## config.mk

```make
export PLATFORM = ihp-sg13g2
export DESIGN_NAME = asyncf_rd_drain
export DESIGN_NICKNAME = d
export VERILOG_FILES = /design/src/rtl/asyncf_rd_drain.sv
export SDC_FILE = /design/constraint.sdc
export NUM_CORES = 1
export LEC_CHECK = 0
export BUFFER_PORTS_ARGS = -buffer_cell sg13g2_buf_2
export CORE_AREA = 20 20 120 123
export CTS_CLUSTER_SIZE = 4
export DETAILED_ROUTE_END_ITERATION = 8
export DIE_AREA = 0 0 140 143
export GPL_ROUTABILITY_DRIVEN = 0
export PLACE_DENSITY = 0.64
export SKIP_CTS_REPAIR_TIMING = 1
export SYNTH_ARGS = -nofsm -noshare
export SYNTH_HDL_FRONTEND = slang
export SYNTH_SLANG_ARGS = --single-unit
```

## constraint.sdc

```tcl
create_clock -name rclk -period 1 [get_ports rclk]
set_input_delay 0.1 -clock rclk [delete_from_list [all_inputs] [get_ports rclk]]
set_output_delay 0.1 -clock rclk [all_outputs]
set_load 0.005 [all_outputs]
```

## src/rtl/asyncf_rd_drain.sv

```systemverilog
// ---------------------------------------------------------------------------
// asyncf_rd_drain
// Read-side consumer for the async FIFO, entirely in the read clock domain.
// It pops words from the FIFO read port whenever enabled and there is buffer
// space. The words are re-presented on a valid/ready stream through a
// 2-entry buffer, and the block counts every word it pops.
//
// Optional feature macro: ASYNCF_RD_PARITY_EN
//   When defined, rdata[DSIZE-1] is an even-parity bit over the lower bits.
//   Each popped word is checked, and par_err is a sticky error flag.
//   When undefined, no checker is built and par_err is tied to 0.
//
// Ports:
//   rclk      in   read-domain clock, rising edge
//   rrst      in   synchronous active-high reset
//   en        in   drain enable
//   rempty    in   FIFO empty flag
//   rdata     in   FIFO head word (first-word-fall-through)
//   rinc      out  FIFO pop strobe (combinational)
//   m_valid   out  output word valid
//   m_data    out  output word
//   m_ready   in   downstream accept
//   rd_count  out  words popped since reset (wrapping)
//   busy      out  buffer non-empty
//   par_err   out  sticky parity error
// ---------------------------------------------------------------------------
module asyncf_rd_drain #(
  parameter int unsigned DSIZE = 8,
  parameter int unsigned CNT_W = 16
) (
  input  logic             rclk,
  input  logic             rrst,
  input  logic             en,
  input  logic             rempty,
  input  logic [DSIZE-1:0] rdata,
  output logic             rinc,
  output logic             m_valid,
  output logic [DSIZE-1:0] m_data,
  input  logic             m_ready,
  output logic [CNT_W-1:0] rd_count,
  output logic             busy,
  output logic             par_err
);

  typedef enum logic [1:0] {
    S_EMPTY = 2'd0,
    S_ONE   = 2'd1,
    S_TWO   = 2'd2
  } occ_t;

  occ_t             r_occ;
  occ_t             w_occ_next;
  logic [DSIZE-1:0] r_slot0;
  logic [DSIZE-1:0] r_slot1;
  logic [CNT_W-1:0] r_count;

  logic w_push;
  logic w_pop;
  logic w_load0;
  logic w_load1;
  logic w_shift;

  // The pop term is taken straight from the state so there is no ready->rinc path.
  assign w_pop  = (r_occ != S_EMPTY) & m_ready;
  assign w_push = rinc;

  // Occupancy state register
  always_ff @(posedge rclk) begin
    if (rrst) begin
      r_occ <= S_EMPTY;
    end else begin
      r_occ <= w_occ_next;
    end
  end

  // Next occupancy: occ + push - pop
  always_comb begin
    w_occ_next = r_occ;
    case (r_occ)
      S_EMPTY: if (w_push) w_occ_next = S_ONE;
      S_ONE: begin
        if (w_push && !w_pop)      w_occ_next = S_TWO;
        else if (!w_push && w_pop) w_occ_next = S_EMPTY;
      end
      S_TWO:   if (w_pop) w_occ_next = S_ONE;
      default: w_occ_next = S_EMPTY;
    endcase
  end

  // Pop strobe, stream valid and slot steering
  always_comb begin
    rinc    = 1'b0;
    m_valid = 1'b0;
    w_load0 = 1'b0;
    w_load1 = 1'b0;
    w_shift = 1'b0;
    m_valid = (r_occ != S_EMPTY);
    rinc    = en & ~rempty & (r_occ != S_TWO) & ~rrst;
    case (r_occ)
      S_EMPTY: w_load0 = rinc;
      S_ONE: begin
        // On a simultaneous push and pop, the new word goes straight to the head.
        w_load0 = rinc & w_pop;
        w_load1 = rinc & ~w_pop;
      end
      S_TWO:   w_shift = w_pop;
      default: ;
    endcase
  end

  // Buffer slots; slot0 is the head presented on m_data
  always_ff @(posedge rclk) begin
    if (rrst) begin
      r_slot0 <= '0;
      r_slot1 <= '0;
    end else begin
      if (w_load0)      r_slot0 <= rdata;
      else if (w_shift) r_slot0 <= r_slot1;
      if (w_load1)      r_slot1 <= rdata;
    end
  end

  // Popped-word counter, wraps silently
  always_ff @(posedge rclk) begin
    if (rrst) begin
      r_count <= '0;
    end else if (rinc) begin
      r_count <= r_count + CNT_W'(1);
    end
  end

`ifdef ASYNCF_RD_PARITY_EN
  logic r_par_err;
  logic w_par_bad;

  // Even parity across the whole word, including the parity bit, must XOR to 0.
  assign w_par_bad = ^rdata;

  always_ff @(posedge rclk) begin
    if (rrst) begin
      r_par_err <= 1'b0;
    end else if (rinc && w_par_bad) begin
      r_par_err <= 1'b1;
    end
  end

  assign par_err = r_par_err;
`else
  assign par_err = 1'b0;
`endif

  assign m_data   = r_slot0;
  assign rd_count = r_count;
  assign busy     = m_valid;

endmodule

```

## Word level (Yosys, flattened, before mapping)

Cells that the tools add are included.

| cells by class | value |
|---|---|
| shift-type cells | 0 |
| reduce and logical (&&, ||, !) cells | 8 |
| multiply operators | 0 |
| div/mod/pow operators | 0 |
| multiplexer cells | 10 |
| add/sub/neg operators | 1 |
| bitwise operators | 9 |
| eq/ne operators | 6 |
| order comparisons | 0 |

Operator list:

| cell | number |
|---|---|
| 16-bit by 1-bit adder with 16-bit output (second input constant) | 1 |
| 8-bit two-way mux | 2 |
| 2-bit two-way mux | 4 |
| 1-bit bitwise AND | 6 |
| 2-bit != test (second input constant) | 3 |
| 2-bit one-hot mux with 3 select lines | 1 |
| 2-bit nonzero test | 2 |
| 3-bit != test (second input constant) | 1 |
| 1-bit NOT | 3 |
| 3-bit AND reduction | 1 |
| 2-bit by 1-bit equality test with 1-bit output (second input constant) | 1 |
| 2-bit equality test (second input constant) | 1 |
| 1-bit logical AND | 2 |
| 1-bit zero test | 2 |
| 2-bit zero test | 1 |
| 1-bit two-way mux | 2 |
| 1-bit one-hot mux with 2 select lines | 1 |

| word-level totals | value |
|---|---|
| bits in writable memories | 0 |
| memories | 0 |
| bits in read-only memories | 0 |
| bits of input ports | 13 |
| output and inout bits | 28 |
| latch bits | 0 |
| flip-flop bits (word level) | 34 |

## Logic depth before layout (Yosys ltp)

Gate-level depths: netlist of the first run.

| depth | value |
|---|---|
| depth after elaboration | 9 |
| depth in mapped cells | 7 |
| depth with buffers taken out | 4 |

## Worst setup path before layout of the first run

Ideal clock, no wire load.

| timing | value |
|---|---|
| kind | register -> register |
| from | reg r_occ[1] |
| to | reg r_count[8] (netlist: rd_count[8]) |
| buffers on the path | 3 |
| data required time | 878 ps |
| cell stages (with the launch flop) | 8 |
| period minus slack after synthesis | 1103 ps |
| arrival | 982 ps |
| setup time | 122 ps |
| slack | -103 ps |
| path through | dfrbpq_1 > buf_16 > nor2b_2 > or4_1 > buf_8 > buf_16 > nor3_2 > mux2_1 |

| on the way | value |
|---|---|
| longest elaborated chain between the ends | 3 |

RTL lines:

| element | line | RTL |
|---|---|---|
| from (decl) | 51 | `occ_t r_occ;` |
| from (signal assigned) | 72 | `r_occ <= w_occ_next;` |
| 2-bit != test | 98 | `rinc = en & ~rempty & (r_occ != S_TWO) & ~rrst;` |
| 1-bit bitwise AND (2 in a row) | 98 |  |
| to (signal assigned) | 128 | `r_count <= r_count + CNT_W'(1);` |
| to (decl) | 55 | `logic [CNT_W-1:0] r_count;` |

Every way passes these cells.
A chain may end at the register's enable or synchronous reset.

## Worst setup path after layout of the first run

| timing | value |
|---|---|
| from | reg r_occ[1] |
| to | reg r_count[10] (netlist: rd_count[10]) |

The elaborated chain is that of the path after synthesis.

==> results.json, run 1 <==
{
  "status": "complete, but fails checks",
  "violations": "setup timing",
  "wl_per_cell_um": 20.67,
  "gr-total-overflow": 0,
  "timing.final.crit_share": 1.019,
  "taps": 0,
  "swShare": 0.1611,
  "syn-cell-area_um2": 3418,
  "syn_inst": 199,
  "arrival_ns": 1.12,
  "crit_type": "flop to flop",
  "synth-seq-area-share": 0.4873,
  "cts_sinks": 34,
  "areaGrowthSynthToFinish_pct": 28.18,
  "synth_area_leaders": "dfrbpq_1 (49%), mux2_1 (9.6%), nor2_1 (6.8%)",
  "skew_ns": 0.007134,
  "fin_ws_ns": -0.01855,
  "core_area_um2": 9812,
  "netlist.area_leader.share": 0.4873,
  "setup-violations-final": 7,
  "clkLatencyLatePin_ns": 0.23,
  "clkTransAtPathRegs_ns": 0.04,
  "wl_um": 6365,
  "clock.fmax_mhz": 981.8,
  "drive_above_1_share": 0.2760,
  "cts_root_buf": "buf_4",
  "fin_nets": 316,
  "cts-buffers-inserted": 9,
  "final-max-slew-violation-count": 0,
  "hp-start": "rdata[1]",
  "cp_slowest_cell": "or4_1",
  "drc": 0,
  "start_util": 0.3484,
  "synth_area_per_cell_um2": 17.18,
  "grt_pass1_wl_um": 10030,
  "peakVddDrop_mv": 6.670,
  "min_path_type": "input pin to flop",
  "htree_levels": 3,
  "p_int_w": 0.002301,
  "r2r-end": "rd_count[10]$_SDFFE_PP0P_",
  "tritoncts": "done",
  "fp.dieW_um": 140,
  "grt_max_degree": 9,
  "cp-end-kind": "flop",
  "crit_path_max_fanout": 8,
  "slowest_delay_ns": 0.24,
  "ys_ff_latch": 34,
  "yosysMostFrequentCell": "dfrbpq_1",
  "num_rows": 26,
  "min_path_cells": 3,
  "r2r_cells": 6,
  "grt_use_total": 0.04573,
  "ys_warn_count": 1,
  "drt-pass1-iter-count": 4,
  "relSlewSlack": 0.9407,
  "drv_fanout": 0,
  "dp_slack_ns": -0.02921,
  "r2r_start": "r_occ[1]$_SDFFE_PP0P_",
  "synth_cell_type_count": 30,
  "power_leakage_nw": 357.3,
  "rsz0062_at_grt": "true",
  "viasPerCell": 4.942,
  "total_switching_power_w": 0.0004419,
  "synth_common_cells": "dfrbpq_1 (34), nor2_1 (32), nand2_1 (21), mux2_1 (18), a21oi_1 (14)",
  "io_pins": 41,
  "finalHoldViolCount": 0,
  "postRouteAntennaNets": 0,
  "cap_viol_max_count": 0,
  "die_y_um": 143,
  "antenna_found_initial": 0,
  "grt_pass1_vias": 1621,
  "p_total_w": 0.002743,
  "fin_crit_ns": 1.019,
  "fillers": 609,
  "synth_area_leader_cell": "dfrbpq_1",
  "p_per_area_nw_per_um2": 626.0,
  "io_buffers": 39,
  "die_area_um2": 20020,
  "crit_chain": "nor2b_2, or4_1, buf_8, buf_2, or3_1, a21oi_2",
  "dpl.hpwl_um": 5095,
  "required_ns": 1.11,
  "drt_first_iter_violations": 78,
  "r2r_setup_slack_ns": -0.02,
  "critPathLaunchType": "flop",
  "p_comb_frac": 0.059,
  "synth-main-ff-cell": "dfrbpq_1",
  "min_to": "r_slot1[1]$_SDFFE_PP0P_",
  "seqPwrFrac": 0.684,
  "vias": 1522,
  "clockBufferDepth": 2,
  "clock_power_share": 0.257,
  "diodes": 0,
  "worst_pin_slew_ns": 0.1488
}
==> per-stage QoR <==
stage            util  area [µm²]   TNS, ns  std cells  hold WS (ns)
2_1_floorplan       -        3660   -0.6885        232        0.1581
3_3_place_gp   0.4197        4119  -0.02275        292        0.2738
3_5_place_dp   0.4197        4119   -0.1050        292        0.2852
4_1_cts        0.4371        4289   -0.1474        308       0.04289
5_1_grt        0.4466        4382   -0.7667        308       0.02849
6_report       0.4466        4382   -0.1080        308       0.04975
==> placed cells by master, fill, tap and decap left out, types with 10 or more instances in the layout <==
master    count
dfrbpq_1     31
buf_4        10
nand2_1      21
mux2_1       18
buf_1        25
a21oi_1      13
inv_1        16
nor2_1       29
tiehi        34
buf_2        46
==> how the worst max path moves through the flow <==
| stage | cells after the start | endpoint | start | slack (ns) |
|---|---|---|---|---|
| after floorplan | 7 | rd_count[8]$_SDFFE_PP0P_ | r_occ[1]$_SDFFE_PP0P_ | -0.09 |
| after global placement | 6 | rd_count[7]$_SDFFE_PP0P_ | rempty | -0.01 |
| after detailed placement | 5 | rd_count[7]$_SDFFE_PP0P_ | r_occ[1]$_SDFFE_PP0P_ | -0.03 |
| after CTS | 5 | rd_count[12]$_SDFFE_PP0P_ | r_occ[1]$_SDFFE_PP0P_ | -0.04 |
| after global routing | 5 | rd_count[14]$_SDFFE_PP0P_ | rd_count[2]$_SDFFE_PP0P_ | -0.08 |
| final | 6 | rd_count[10]$_SDFFE_PP0P_ | r_occ[1]$_SDFFE_PP0P_ | -0.02 |
==> flip-flops by register name, indices dropped and copies added (netlist names) <==
signal / count
rd_count: 16
r_occ: 2
r_slot1: 8
m_data: 8
==> power groups by stage <==
stage	combinational (W)	sequential [W]	clock, W
finish	0.000162	0.00188	0.000705
floorplan	0.0000860	0.00190	0
global placement	0.000148	0.00190	0
detailed placement	0.000150	0.00190	0
CTS	0.000151	0.00187	0.000735
global route	0.000181	0.00187	0.000789
==> metal layers <==
metal / routed length, µm / part of all wire / GRT usage / vias up
Metal3: 2739 / 0.43 / 0.06869 / 12
Metal5: 0 / 0 / 0 / -
Metal1: - / - / - / 871
Metal2: 3569 / 0.56 / 0.1216 / 639
Metal4: 56 / 0.0088 / 0 / 0
==> layout make-up <==
type / count / area [µm²] / share of cell area
sequential: 34 / 1671 / 0.3814
multi-input combinational: 138 / 1531 / 0.3495
timing repair buffer: 75 / 700.4 / 0.1598
tie: 35 / 254.0 / 0.05797
clock buffer: 10 / 137.9 / 0.03147
inverter: 10 / 54.43 / 0.01242
clock inverter: 6 / 32.66 / 0.007453
==> critical path, delay by kind of cell, from the launching register on <==
family | cells | cell delay [ns]
buffers and inverters | 2 | 0.20
and+or+nand+nor | 3 | 0.46
DFF | 1 | 0.19
AOI/OAI and AO/OA | 1 | 0.06
==> cell families (layout without fill, tap and decap cells) <==
kind of cell              Yosys count  count (layout)  share of synthesized area
and+or+nand+nor                    98              98                     0.2718
DFF                                34              34                     0.4873
buffers and inverters              25             101                    0.07803
AOI/OAI and AO/OA                  19              19                    0.05042
muxes                              18              18                    0.09554
xor gates and xnor gates            3               3                    0.01274
other                               2              35                   0.004246
Power figures use the tool's default switching activity.
==> inputs of run 2 (changes only) <==
--- a/config.mk
+++ b/config.mk
@@ -6,10 +6,10 @@
 export NUM_CORES = 1
 export LEC_CHECK = 0
 export BUFFER_PORTS_ARGS = -buffer_cell sg13g2_buf_2
-export CORE_AREA = 20 20 120 123
+export CORE_AREA = 18 18 118 121
 export CTS_CLUSTER_SIZE = 4
 export DETAILED_ROUTE_END_ITERATION = 8
-export DIE_AREA = 0 0 140 143
+export DIE_AREA = 0 0 136 139
 export GPL_ROUTABILITY_DRIVEN = 0
 export PLACE_DENSITY = 0.64
 export SKIP_CTS_REPAIR_TIMING = 1
==> run 2 against run 1 <==
The flow still finishes with violations (setup timing). Global-route usage about the same. Non-clock buffer count up 11. Clock skew fell by 0.0026 ns. Clock power shrank 1%. Die area shrank 5.6%. Register-to-register slack worse by 0.04 ns. Maximum frequency down 3.4%. Cell area is 3.3% higher. Setup slack worse by 0.035 ns. Final cell count up 3.6%. Critical path type unchanged. Critical endpoint is now rd_count[9]$_SDFFE_PP0P_. Largest power group unchanged.
==> results.json, run 2 (synthesized netlist as in run 1, its figures left out) <==
{
  "status": "complete, but fails checks",
  "violations": "setup timing",
  "regArea_um2": 1669,
  "utilization": 0.4462,
  "drt-pass1-iter-count": 4,
  "cap_viol_max_count": 0,
  "multi_input_area_um2": 1537,
  "layout_commonest_cell": "buf_2",
  "fin_ws_ns": -0.05395,
  "drv_fanout": 0,
  "finalHoldViolCount": 0,
  "setup-violations-final": 12,
  "die_y_um": 139,
  "io_buffers": 39,
  "cpLargestDelayFamily": "simple AND/OR/NAND/NOR gates",
  "cp_num_buf_inv": 1,
  "power_leakage_nw": 368.7,
  "slowest_delay_ns": 0.27,
  "fin_nets": 327,
  "io_pins": 41,
  "fin_area_um2": 4525,
  "clkLatencyLatePin_ns": 0.23,
  "cts-buffers-inserted": 9,
  "critPathLaunchType": "flop",
  "wl_per_cell_um": 19.10,
  "fp.dieW_um": 136,
  "grt_pass1_vias": 1607,
  "most-common-layout-cells": "buf_2 (43), buf_1 (35), tiehi (34)",
  "peakVddDrop_mv": 5.796,
  "dpl.hpwl_um": 4690,
  "skew_ns": 0.004489,
  "cp_slowest_cell": "or4_1",
  "clkTransAtPathRegs_ns": 0.04,
  "crit_chain": "nand3_1, or4_1, buf_8, nor4_2, mux2_1",
  "worst_pin_slew_ns": 0.1903,
  "grt_pass1_wl_um": 9655,
  "p_per_area_nw_per_um2": 605.5,
  "taps": 0,
  "vias": 1559,
  "start_util": 0.3371,
  "cts_root_buf": "buf_4",
  "num_rows": 27,
  "crit_path_max_fanout": 8,
  "clock.fmax_mhz": 948.8,
  "cp-end-kind": "flop",
  "die_area_um2": 18900,
  "min_path_type": "input pin to flop",
  "dp_slack_ns": -0.06037,
  "fillers": 633,
  "drc": 0,
  "fin_crit_ns": 1.054,
  "drt_first_iter_violations": 98,
  "hold_slack_ns": 0.04749,
  "rsz0062_at_grt": "true",
  "crit_type": "flop to flop",
  "arrival_ns": 1.17,
  "clockBufferDepth": 2,
  "largest_register_ffs": 16,
  "tritoncts": "done",
  "final-max-slew-violation-count": 0,
  "relSlewSlack": 0.9241,
  "wl_um": 6094,
  "grt_max_degree": 9,
  "grt_use_total": 0.04613,
  "timing.final.crit_share": 1.054,
  "drive_above_1_share": 0.2727,
  "core_area_um2": 10140,
  "gr-total-overflow": 0,
  "viasPerCell": 4.887,
  "cts_sinks": 34,
  "areaGrowthSynthToFinish_pct": 32.38,
  "required_ns": 1.11,
  "antenna_found_initial": 0,
  "htree_levels": 3,
  "diodes": 0,
  "place_area_um2": 4139,
  "postRouteAntennaNets": 0
}
-- run 2: cell count changes in the layout (fill, tap and decap cells not counted), sizes merged --
cell,change
buf,+11
-- run 2: through the flow --
step | setup TNS, ns | instances | power (W)
after global routing | -1.334 | 319 | 0.002852
after CTS | -0.4499 | 310 | 0.002742
after floorplan | -0.6885 | 232 | 0.001984
after detailed placement | -0.5698 | 294 | 0.002047
after global placement | -0.1654 | 293 | 0.002045
final | -0.4398 | 319 | 0.002740
-- run 2: power by group --
group	switching [W]	internal, W	total (W)
Sequential	0.00000842	0.00187	0.00188
Combinational	0.0000884	0.0000810	0.000169
Clock	0.000336	0.000358	0.000695
-- run 2: worst paths after layout --
kind,end,startpoint,slack [ns],cells past startpoint
max reg2reg,rd_count[9]$_SDFFE_PP0P_,rd_count[1]$_SDFFE_PP0P_,-0.05,5
min reg2reg,r_slot1[0]$_SDFFE_PP0P_,r_slot1[0]$_SDFFE_PP0P_,0.30,2
min,r_occ[1]$_SDFFE_PP0P_,m_ready,0.05,2
max,rd_count[9]$_SDFFE_PP0P_,rd_count[1]$_SDFFE_PP0P_,-0.05,5
-- run 2: layout make-up --
type                       count  share of cell area
clock buffer                  10             0.03047
clock inverter                 6            0.007217
inverter                      10             0.01203
multi-input combinational    138              0.3396
sequential                    34              0.3689
tie                           35             0.05613
timing repair buffer          86              0.1856
-- run 2: metal layers --
| metal | routed length [µm] | vias up | share of wire | global-route usage |
|---|---|---|---|---|
| Metal1 | - | 891 | - | - |
| Metal2 | 3523 | 645 | 0.58 | 0.1180 |
| Metal3 | 2489 | 23 | 0.41 | 0.07096 |
| Metal4 | 81 | 0 | 0.013 | 0 |
| Metal5 | 0 | - | 0 | 0 |
